==> src/rtl/sram_controller.sv <==
// Bridges the MEM stage to a 16-bit asynchronous SRAM. Each 32-bit request
// becomes two half-word accesses (low then high) while ready holds the pipeline.
module sram_controller #(
    parameter int PHASE_CYCLES = 2,
    parameter int BASE_ADDR    = 1024
) (
    input  logic        clk,
    input  logic        rst,
    input  logic        wr_en,
    input  logic        rd_en,
    input  logic [31:0] address,
    input  logic [31:0] writeData,
    output logic [31:0] readData,
    output logic        ready,
    output logic [17:0] sram_addr,
    output logic [15:0] sram_dq_o,
    input  logic [15:0] sram_dq_i,
    output logic        sram_dq_oe,
    output logic        sram_we_n,
    output logic        sram_oe_n
);
    localparam int CNT_W = $clog2(PHASE_CYCLES);
    localparam logic [CNT_W-1:0] LAST = CNT_W'(PHASE_CYCLES - 1);

    typedef enum logic [1:0] {IDLE, LOW, HIGH, DONE} state_t;

    state_t           state_q, state_d;
    logic [CNT_W-1:0] cnt_q, cnt_d;
    logic             op_wr_q, op_wr_d;
    logic [16:0]      word_q, word_d;
    logic [15:0]      wdata_hi_q, wdata_hi_d;
    logic [31:0]      read_data_q, read_data_d;
    logic [17:0]      sram_addr_q, sram_addr_d;
    logic [15:0]      dq_o_q, dq_o_d;

    logic [31:0] eff;
    logic        last;
    logic        active;
    logic        unused_eff_bits;

    assign eff             = address - 32'(BASE_ADDR);
    assign unused_eff_bits = ^{eff[31:19], eff[1:0]};
    assign last            = (cnt_q == LAST);
    assign active          = (state_q == LOW) || (state_q == HIGH);

    // Address and pad data are registered on phase entry so they are already
    // stable in the first cycle of each phase and hold through IDLE/DONE.
    always_comb begin
        state_d     = state_q;
        cnt_d       = cnt_q;
        op_wr_d     = op_wr_q;
        word_d      = word_q;
        wdata_hi_d  = wdata_hi_q;
        read_data_d = read_data_q;
        sram_addr_d = sram_addr_q;
        dq_o_d      = dq_o_q;
        case (state_q)
            IDLE: begin
                if (wr_en || rd_en) begin
                    state_d     = LOW;
                    cnt_d       = '0;
                    op_wr_d     = wr_en;
                    word_d      = eff[18:2];
                    wdata_hi_d  = writeData[31:16];
                    sram_addr_d = {eff[18:2], 1'b0};
                    dq_o_d      = writeData[15:0];
                end
            end
            LOW: begin
                if (last) begin
                    if (!op_wr_q) read_data_d[15:0] = sram_dq_i;
                    state_d     = HIGH;
                    cnt_d       = '0;
                    sram_addr_d = {word_q, 1'b1};
                    dq_o_d      = wdata_hi_q;
                end else begin
                    cnt_d = cnt_q + CNT_W'(1);
                end
            end
            HIGH: begin
                if (last) begin
                    if (!op_wr_q) read_data_d[31:16] = sram_dq_i;
                    state_d = DONE;
                    cnt_d   = '0;
                end else begin
                    cnt_d = cnt_q + CNT_W'(1);
                end
            end
            default: state_d = IDLE;
        endcase
    end

    always_ff @(posedge clk or posedge rst) begin
        if (rst) begin
            state_q     <= IDLE;
            cnt_q       <= '0;
            op_wr_q     <= 1'b0;
            word_q      <= '0;
            wdata_hi_q  <= '0;
            read_data_q <= '0;
            sram_addr_q <= '0;
            dq_o_q      <= '0;
        end else begin
            state_q     <= state_d;
            cnt_q       <= cnt_d;
            op_wr_q     <= op_wr_d;
            word_q      <= word_d;
            wdata_hi_q  <= wdata_hi_d;
            read_data_q <= read_data_d;
            sram_addr_q <= sram_addr_d;
            dq_o_q      <= dq_o_d;
        end
    end

    // we_n releases on the final phase cycle so the write commits on its rising edge
    // while address and data are still driven.
    assign sram_dq_oe = active && op_wr_q;
    assign sram_we_n  = !(active && op_wr_q && !last);
    assign sram_oe_n  = !(active && !op_wr_q);
    assign sram_addr  = sram_addr_q;
    assign sram_dq_o  = dq_o_q;
    assign readData   = read_data_q;
    assign ready      = !(((state_q == IDLE) && (wr_en || rd_en)) || active);
endmodule

==> config.mk <==
export PLATFORM = ihp-sg13g2
export DESIGN_NAME = sram_controller
export DESIGN_NICKNAME = d
export VERILOG_FILES = /design/src/rtl/sram_controller.sv
export SDC_FILE = /design/constraint.sdc
export NUM_CORES = 1
export LEC_CHECK = 0
export BUFFER_PORTS_ARGS = -buffer_cell sg13g2_buf_4
export CORE_MARGIN = 35
export CORE_UTILIZATION = 40
export DETAILED_ROUTE_END_ITERATION = 12
export GPL_ROUTABILITY_DRIVEN = 0
export HOLD_SLACK_MARGIN = 0.12
export PLACE_DENSITY = 0.64
export SKIP_CTS_REPAIR_TIMING = 1
export SYNTH_ARGS = -nofsm -noshare
export SYNTH_HDL_FRONTEND = slang
export SYNTH_SLANG_ARGS = --single-unit
==> constraint.sdc <==
create_clock -name clk -period 5.9 [get_ports clk]
set_clock_uncertainty 0.1 [all_clocks]
set_input_delay 0.59 -clock clk [delete_from_list [all_inputs] [get_ports clk]]
set_output_delay 0.59 -clock clk [all_outputs]
set_load 0.005 [all_outputs]
==> results of run 1 <==
==> path summary, 6_finish.rpt <==
path,from,to,depth (start not counted)
min in group asynchronous,rst,readData[16]$_DFFE_PP0P_,2
max in group asynchronous,rst,sram_addr[9]$_DFFE_PP0P_,5
worst max register to register,state_q[1]$_DFFE_PP0P_,wdata_hi_q[10]$_DFFE_PP0P_,7
worst max-delay path,wr_en,wdata_hi_q[10]$_DFFE_PP0P_,8
worst min register to register,word_q[16]$_DFFE_PP0P_,word_q[16]$_DFFE_PP0P_,2
worst min-delay path,word_q[16]$_DFFE_PP0P_,word_q[16]$_DFFE_PP0P_,2
==> cells by family (layout without fill, tap and decap cells) <==
| family | count (synthesis) | in the layout | share of synthesized area, % |
|---|---|---|---|
| AO/OA/AOI/OAI | 22 | 22 | 2.80 |
| flip-flops | 103 | 103 | 62.3 |
| multiplexers | 112 | 112 | 25.1 |
| XOR/XNOR | 8 | 8 | 1.43 |
| AND/OR/NAND/NOR | 40 | 40 | 4.52 |
| buffers and inverters | 25 | 207 | 3.92 |
==> synth_stat cells, drive strengths merged <==
library cell  instances
mux2                112
dfrbpq              103
buf                  17
nand2                14
o21ai                12
inv                   8
nor3                  7
nor2                  6
nand2b                5
xor2                  5
a221oi                4
a21oi                 3
a22oi                 3
xnor2                 3
and2                  2
nand3b                2
nor2b                 2
nor4                  1
or2                   1
==> state kept, by name, summed over array words and instances, names as in the netlist <==
| name | flops |
|---|---|
| readData | 32 |
| sram_dq_o | 16 |
| op_wr_q | 1 |
| state_q | 2 |
| wdata_hi_q | 16 |
| word_q | 17 |
| cnt_q | 1 |
| sram_addr | 18 |
==> power by group <==
part           switching [mW]  total (mW)  internal (mW)
logic                   0.338       0.946          0.608
registers               0.123        1.56           1.44
clock network           0.204       0.614          0.410
==> metal layers <==
metal / wire (um) / up-vias / GRT usage [%]
Metal3: 8150 / 17 / 8.95
Metal2: 9350 / 1297 / 12.4
Metal1: - / 1535 / -
Metal5: 0 / - / 0
Metal4: 79 / 0 / 0
==> worst max-delay path, stage by stage <==
cell    delay (ns)
buf_4         0.07
or2_1         0.09
and2_1        0.10
buf_1         0.22
buf_1         0.25
buf_1         0.26
buf_1         0.22
mux2_1        0.20
==> cell type report <==
cell class	instances	area, um2
clock buffer	17	749
clock inverter	9	49.0
fill	973	8450
inverter	8	43.5
multi-input combinational	182	2740
sequential	103	5050
timing repair buffer	173	2260
==> metrics by stage <==
stage / power, mW / util, % / setup WS [ns] / instance area [um2] / hold WS, ns
floorplan: 2.12 / - / 3.23 / 8100 / 0.163
global placement: 2.53 / 52.2 / 3.65 / 10100 / 0.173
detailed placement: 2.55 / 52.2 / 3.63 / 10100 / 0.176
CTS: 3.17 / 56.3 / 3.93 / 10900 / 0.185
global route: 3.28 / 56.3 / 3.84 / 10900 / 0.198
finish: 3.12 / 56.3 / 3.98 / 10900 / 0.183
==> flow_summary.yaml, run 1 <==
synth:
  yosysSeqAreaShare_pct: 62.3
  synth_seq_cells: 103
  ys.warnings.count: 1
  synth_top_area_share_pct: 62.3
  synth_area_per_cell_um2: 26.1
  syn_nets: 394
  synth_cells: 310
  syn_area_mm2: 0.00810
  ys_top_cells_by_area: "dfrbpq_1 62%, mux2_1 25%, o21ai_1 1.3%"
  synth_area_leader_cell: "dfrbpq_1"
  ys_types: 27
route:
  route.detailed.drc: 0
  viasPerCell: 5.79
  dr.pass1.iters: 4
  drtAntennaViolNets: 0
  num_vias: 2849
  wl_per_cell_um: 35.7
  drtIter0Drc: 89
  wl_um: 17600
clock_network:
  cts_tree: "done"
  cts.htree.levels: 4
  cts.sinks: 103
  insertion_delay_ns: 0.29
  clock_path_buffers: 2
  cts_root_buf: "buf_8"
  clkTransAtPathRegs_ns: 0.03
  cts_made_buffers: 17
placed_design:
  portBuffers: 138
  dp_hpwl_um: 14700
  dp.cells: 466
global_route:
  grt_pass1_wl_um: 25600
  grt_max_degree: 17
  grt_pass1_vias: 3306
  gr-total-overflow: 0
  grt_use_total_pct: 5.26
  antenna_found_initial: 0
die:
  die_h_um: 212
  initial_core_util_pct: 41.9
  fp.dieArea_mm2: 0.0451
  nWellTaps: 0
  core-area_mm2: 0.0193
  dieWidth_um: 212
  fp-row-count: 36
  ios: 154
layout:
  final_cell_mix: "138 x buf_4, 112 x mux2_1, 103 x dfrbpq_1"
  finalNetCount: 569
  final_common_cell: "buf_4"
  stdcell_count: 492
  drive_above_1_share_pct: 32.5
  antennaDiodeCount: 0
  area_growth_pct: 34.3
sta:
  hold_viol: 0
  post-route-period-util_pct: 32.6
  setup_violations: 0
  drv_fanout: 1
  fmaxAchievable_mhz: 520
  tightest_slew_ns: 0.312
  period_minus_slack_ns: 1.92
  drv_slew: 0
  slew_headroom_pct: 87.6
  rsz0062_at_grt: "false"
  fin_setup_tns_ns: 0
run:
  cap_violations: 0
outcome:
  violations: "max-fanout violations"
  outcome: "finished, violations left"
critical_path:
  required_ns: 5.97
  start_kind: "input pin"
  worstPathArrival_ns: 2.00
  crit_fanout: 8
  cp-end-kind: "flip-flop"
  crit_type: "input pin to flip-flop"
  r2r_slack_ns: 4.08
min_path:
  hp-class: "flip-flop to flip-flop"
pwr:
  p_leak_nw: 628
  ir_drop_mv: 2.74
  p_per_area_mw_per_mm2: 287
No activity file was read; power rests on OpenSTA's default activity.
==> run 2: changes to the inputs <==
--- a/config.mk
+++ b/config.mk
@@ -5,13 +5,14 @@
 export SDC_FILE = /design/constraint.sdc
 export NUM_CORES = 1
 export LEC_CHECK = 0
+export ABC_AREA = 1
 export BUFFER_PORTS_ARGS = -buffer_cell sg13g2_buf_4
 export CORE_MARGIN = 35
 export CORE_UTILIZATION = 40
 export DETAILED_ROUTE_END_ITERATION = 12
 export GPL_ROUTABILITY_DRIVEN = 0
 export HOLD_SLACK_MARGIN = 0.12
-export PLACE_DENSITY = 0.64
+export PLACE_DENSITY = 0.66
 export SKIP_CTS_REPAIR_TIMING = 1
 export SYNTH_ARGS = -nofsm -noshare
 export SYNTH_HDL_FRONTEND = slang
==> constraint.sdc (replaced) <==
create_clock -name clk -period 1.6 [get_ports clk]
set_clock_uncertainty 0.1 [all_clocks]
set_input_delay 0.16 -clock clk [delete_from_list [all_inputs] [get_ports clk]]
set_output_delay 0.16 -clock clk [all_outputs]
set_load 0.005 [all_outputs]
==> flow_summary.yaml, run 2 <==
outcome:
  outcome: "finished, violations left"
  violations: "max-fanout violations"
die:
  die_h_um: 212
  fp-row-count: 36
  ios: 154
  fp.dieArea_mm2: 0.0451
  initial_core_util_pct: 42.0
  core-area_mm2: 0.0193
  dieWidth_um: 212
  nWellTaps: 0
synth:
  ys_types: 24
  synth_top_area_share_pct: 62.2
  synth_common_cells: "104 x nand2_1, 103 x dfrbpq_1, 86 x o21ai_1, 58 x inv_1"
  synth_area_per_cell_um2: 16.8
  syn_nets: 567
  synth_seq_cells: 103
  ys_top_cells_by_area: "dfrbpq_1 62%, o21ai_1 9.6%, nand2_1 9.3%"
  syn_area_mm2: 0.00811
  synth_area_leader_cell: "dfrbpq_1"
  synth_cells: 483
  ys.warnings.count: 1
  synthMostInstantiatedCell: "nand2_1"
  yosysSeqAreaShare_pct: 62.2
  synth_flop_cell: "dfrbpq_1"
layout:
  largest_reg_flops: 32
  finalInstanceArea_mm2: 0.0124
  final_cell_mix: "142 x buf_4, 104 x nand2_1, 103 x dfrbpq_1"
  area_growth_pct: 53.2
  drive_above_1_share_pct: 24.4
  finalNetCount: 832
  antennaDiodeCount: 0
  final_common_cell: "buf_4"
critical_path:
  required_ns: 1.34
  worstPathArrival_ns: 1.24
  cp_slowest_cell: "dlygate4sd3_1"
  cp_num_buf_inv: 6
  crit_type: "input pin to primary output"
  crit_fanout: 8
  critPathMaxStageDelay_ns: 0.36
  start_kind: "input pin"
  cp-end-kind: "primary output"
  reg2reg_to: "sram_dq_o[8]$_DFFE_PP0P_"
  crit_family: "buffers and inverters"
  timing.rr.start: "state_q[0]$_DFFE_PP0P_"
  path_cells: "dlygate4sd3_1 > buf_4 > or2_1 > nand2_1 > inv_1 > buf_1 > buf_2 > nor2_2 > buf_4"
  worst_path_most_repeated_cell: "buf_4"
  r2r_slack_ns: 0.33
  r2r_cells: 8
pwr:
  p_leak_nw: 550
  ir_drop_mv: 21.0
  p_per_area_mw_per_mm2: 932
  total_power_mw: 11.6
route:
  dr.pass1.iters: 4
  drtIter0Drc: 150
  num_vias: 4027
  drtAntennaViolNets: 0
  route.detailed.drc: 0
  wl_um: 20700
  viasPerCell: 5.33
  wl_per_cell_um: 27.4
sta:
  drv_slew: 0
  hold_viol: 0
  period_minus_slack_ns: 1.50
  rsz0062_at_grt: "false"
  setup_violations: 0
  slew_headroom_pct: 90.3
  whs_ns: 0.141
  fmaxAchievable_mhz: 667
  post-route-period-util_pct: 93.6
  setup_ws_ns: 0.102
  drv_fanout: 1
  tightest_slew_ns: 0.242
placed_design:
  placed_area_mm2: 0.0105
  portBuffers: 138
  dp_hpwl_um: 16300
  place_ws_ns: 0.186
clock_network:
  cts_root_buf: "buf_8"
  insertion_delay_ns: 0.29
  cts_tree: "done"
  clock_path_buffers: 2
  cts.sinks: 103
  cts.htree.levels: 4
  cts_made_buffers: 17
  clkTransAtPathRegs_ns: 0.03
min_path:
  hp-class: "input pin to flip-flop"
  min_from: "address[12]"
  worstHoldPathCells: 5
  hold-path-endpoint: "sram_addr[11]$_DFFE_PP0P_"
global_route:
  grt_pass1_vias: 3971
  grt_pass1_wl_um: 28300
  antenna_found_initial: 0
  grt_max_degree: 17
  grt_use_total_pct: 5.66
  gr-total-overflow: 0
run:
  cap_violations: 0
run 2: changes by cell type in the layout (fill, tap and decap cells not counted), moves of 26 or more:
| cell | before | now |
|---|---|---|
| dlygate4sd3_1 | 0 | 65 |
| mux2_1 | 112 | 6 |
| nand2_1 | 14 | 104 |
| nor2_1 | 5 | 31 |
| a21oi_1 | 3 | 35 |
| inv_1 | 17 | 66 |
| o21ai_1 | 12 | 86 |
run 2: power breakdown:
| group | switching [mW] | internal (mW) |
|---|---|---|
| registers | 0.403 | 5.27 |
| logic | 1.76 | 1.89 |
| clock network | 0.745 | 1.51 |
run 2: final cells by class:
class / instances / area, um2
repair buffers: 273 / 3710
flip-flops and latches: 103 / 5050
fillers: 937 / 6910
clock inverters: 9 / 49.0
clock buffers: 17 / 749
multi-input cells: 294 / 2540
inverters: 59 / 328
run 2: how the worst max path moves through the flow:
stage | from | endpoint | slack [ns] | cells past startpoint
CTS | state_q[0]$_DFFE_PP0P_ | sram_we_n | -0.13 | 8
global route | state_q[0]$_DFFE_PP0P_ | sram_we_n | 0.01 | 8
detailed placement | state_q[0]$_DFFE_PP0P_ | sram_dq_o[9]$_DFFE_PP0P_ | 0.19 | 8
finish | wr_en | ready | 0.10 | 9
floorplan | rst | cnt_q$_DFFE_PP0P_ | 0.23 | 1
global placement | state_q[0]$_DFFE_PP0P_ | sram_dq_o[7]$_DFFE_PP0P_ | 0.22 | 8
run 2: metal layers:
| metal | GRT usage [%] | routed length (um) | vias to the layer above |
|---|---|---|---|
| Metal3 | 8.13 | 7710 | 30 |
| Metal2 | 15.3 | 12700 | 1828 |
| Metal1 | - | - | 2169 |
| Metal5 | 0 | 0 | - |
| Metal4 | 0 | 249 | 0 |
run 2: stage by stage:
step	utilization, %	cells	TNS (ns)
finish	64.3	755	0
global route	64.3	755	0
floorplan	-	483	0
global placement	54.5	664	0
CTS	58.6	690	-0.302
detailed placement	54.5	664	0
run 2: tightest hold or removal path: stages:
cell	delay [ns]
buf_4	0.06
inv_1	0.06
xnor2_1	0.10
nand2_1	0.05
a22oi_1	0.06
run 2: cells by family after synthesis:
| logic type | after synthesis | share of synthesized area, % |
|---|---|---|
| AND/OR/NAND/NOR | 155 | 14.4 |
| multiplexers | 6 | 1.34 |
| buffers and inverters | 86 | 6.62 |
| AO/OA/AOI/OAI | 129 | 14.7 |
| XOR/XNOR | 4 | 0.716 |
| flip-flops | 103 | 62.2 |
==> run 3: changes to the inputs <==
==> constraint.sdc (replaced) <==
create_clock -name clk -period 1.2 [get_ports clk]
set_clock_uncertainty 0.1 [all_clocks]
set_input_delay 0.12 -clock clk [delete_from_list [all_inputs] [get_ports clk]]
set_output_delay 0.12 -clock clk [all_outputs]
set_load 0.005 [all_outputs]
==> flow_summary.yaml, run 3 (synthesis gave the netlist of run 2 again) <==
outcome:
  outcome: "finished, violations left"
  violations: "max-fanout violations, negative setup slack"
sta:
  setup_ws_ns: -0.104
  drv_fanout: 1
  fmaxAchievable_mhz: 767
  drv_slew: 0
  post-route-period-util_pct: 109
  rsz0062_at_grt: "true"
  hold_viol: 0
  period_minus_slack_ns: 1.30
  setup_violations: 5
  slew_headroom_pct: 89.5
  tightest_slew_ns: 0.263
global_route:
  grt_use_metal3_pct: 8.28
  antenna_found_initial: 0
  grt_pass1_wl_um: 28700
  grt_busiest_layer: "Metal2"
  grt_use_total_pct: 5.73
  grt_use_metal2_pct: 15.4
  grt_max_degree: 17
  grt_pass1_vias: 3965
  gr-total-overflow: 0
  metal4_usage_pct: 0
layout:
  final_cell_mix: "143 x buf_4, 101 x dfrbpq_1, 100 x nand2_1"
  finalNetCount: 856
  antennaDiodeCount: 0
  area_growth_pct: 57.0
  drive_above_1_share_pct: 27.5
  largest_reg_flops: 32
  final_common_cell: "buf_4"
  stdcell_count: 779
  fin_util_pct: 65.9
min_path:
  hold-path-endpoint: "word_q[6]$_DFFE_PP0P_"
  worstHoldPathCells: 5
  hp-class: "input pin to flip-flop"
  min_from: "rd_en"
route:
  drtAntennaViolNets: 0
  route.detailed.drc: 0
  viasPerCell: 5.34
  num_vias: 4160
  wl_per_cell_um: 26.8
  drtIter0Drc: 193
  wl_um: 20900
  dr.pass1.iters: 4
die:
  nWellTaps: 0
  fp.dieArea_mm2: 0.0451
  core-area_mm2: 0.0193
  dieWidth_um: 212
  ios: 154
  die_h_um: 212
  initial_core_util_pct: 42.0
  fp-row-count: 36
placed_design:
  place_ws_ns: -0.0623
  portBuffers: 138
  dp_hpwl_um: 16200
  dp.cells: 665
run:
  cap_violations: 0
critical_path:
  reg2reg_to: "op_wr_q$_DFFE_PP0P_"
  start_kind: "input pin"
  crit_type: "input pin to flip-flop"
  r2r_slack_ns: -0.07
  required_ns: 1.26
  cp_slowest_cell: "dlygate4sd3_1"
  cp_num_buf_inv: 4
  path_cells: "buf_4 > inv_1 > dlygate4sd3_1 > nand3_1 > nand2b_1 > dlygate4sd3_1 > nand2_1 > a22oi_1"
  crit_family: "buffers and inverters"
  cp-end-kind: "flip-flop"
  worst_path_most_repeated_cell: "dlygate4sd3_1"
  timing.rr.start: "state_q[0]$_DFFE_PP0P_"
  worstPathArrival_ns: 1.37
  r2r_cells: 12
  crit_fanout: 3
  critPathMaxStageDelay_ns: 0.40
clock_network:
  insertion_delay_ns: 0.30
  clkTransAtPathRegs_ns: 0.03
  clock_path_buffers: 2
  cts_tree: "done"
  cts_root_buf: "buf_8"
  cts.htree.levels: 4
  cts.sinks: 103
  cts_made_buffers: 17
pwr:
  ir_drop_mv: 27.9
  p_per_area_mw_per_mm2: 1240
  p_leak_nw: 535
==> run 3: where the power goes <==
part           total [mW]  internal [mW]  switching [mW]
clock                3.00           2.02           0.985
sequential           7.57           7.03           0.541
combinational        5.20           2.77            2.43
==> run 3: per-stage QoR <==
stage / TNS [ns] / power (mW) / instance area, um2 / hold WS, ns
global placement: -0.0205 / 12.3 / 10600 / 0.179
finish: -0.237 / 15.8 / 12700 / 0.139
CTS: -1.52 / 15.4 / 11400 / -0.121
global route: -0.984 / 16.6 / 12700 / 0.145
detailed placement: -0.359 / 12.4 / 10600 / 0.183
floorplan: 0 / 9.55 / 8120 / 0.101
==> run 3: layer usage <==
| layer | share of wire [%] | vias to the layer above | wire length (um) |
|---|---|---|---|
| Metal5 | 0 | - | 0 |
| Metal4 | 1.7 | 0 | 353 |
| Metal3 | 38 | 53 | 7960 |
| Metal2 | 60 | 1884 | 12600 |
| Metal1 | - | 2223 | - |
==> run 3: worst reg2reg max path: cells and delay by family (launching register included) <==
kind / cells / stage delay, ns
buf+inv: 9 / 0.68
simple gates: 2 / 0.15
compound gates: 1 / 0.04
flops: 1 / 0.18
==> run 3: how the worst max path moves through the flow <==
stage / slack [ns] / startpoint / depth (start not counted) / to
2_1_floorplan: 0.13 / state_q[0]$_DFFE_PP0P_ / 9 / sram_addr[1]$_DFFE_PP0P_
3_3_place_gp: -0.006 / state_q[0]$_DFFE_PP0P_ / 5 / readData[0]$_DFFE_PP0P_
3_5_place_dp: -0.06 / state_q[0]$_DFFE_PP0P_ / 5 / readData[6]$_DFFE_PP0P_
4_1_cts: -0.28 / state_q[0]$_DFFE_PP0P_ / 7 / sram_we_n
5_1_grt: -0.16 / state_q[0]$_DFFE_PP0P_ / 12 / op_wr_q$_DFFE_PP0P_
6_report: -0.10 / address[12] / 8 / sram_addr[12]$_DFFE_PP0P_
==> run 3: layout make-up <==
cell class | instances | area (um2)
multi-input combinational | 294 | 2570
sequential | 103 | 5050
inverter | 59 | 336
fill | 930 | 6600
clock inverter | 9 | 49.0
timing repair buffer | 297 | 3980
clock buffer | 17 | 749
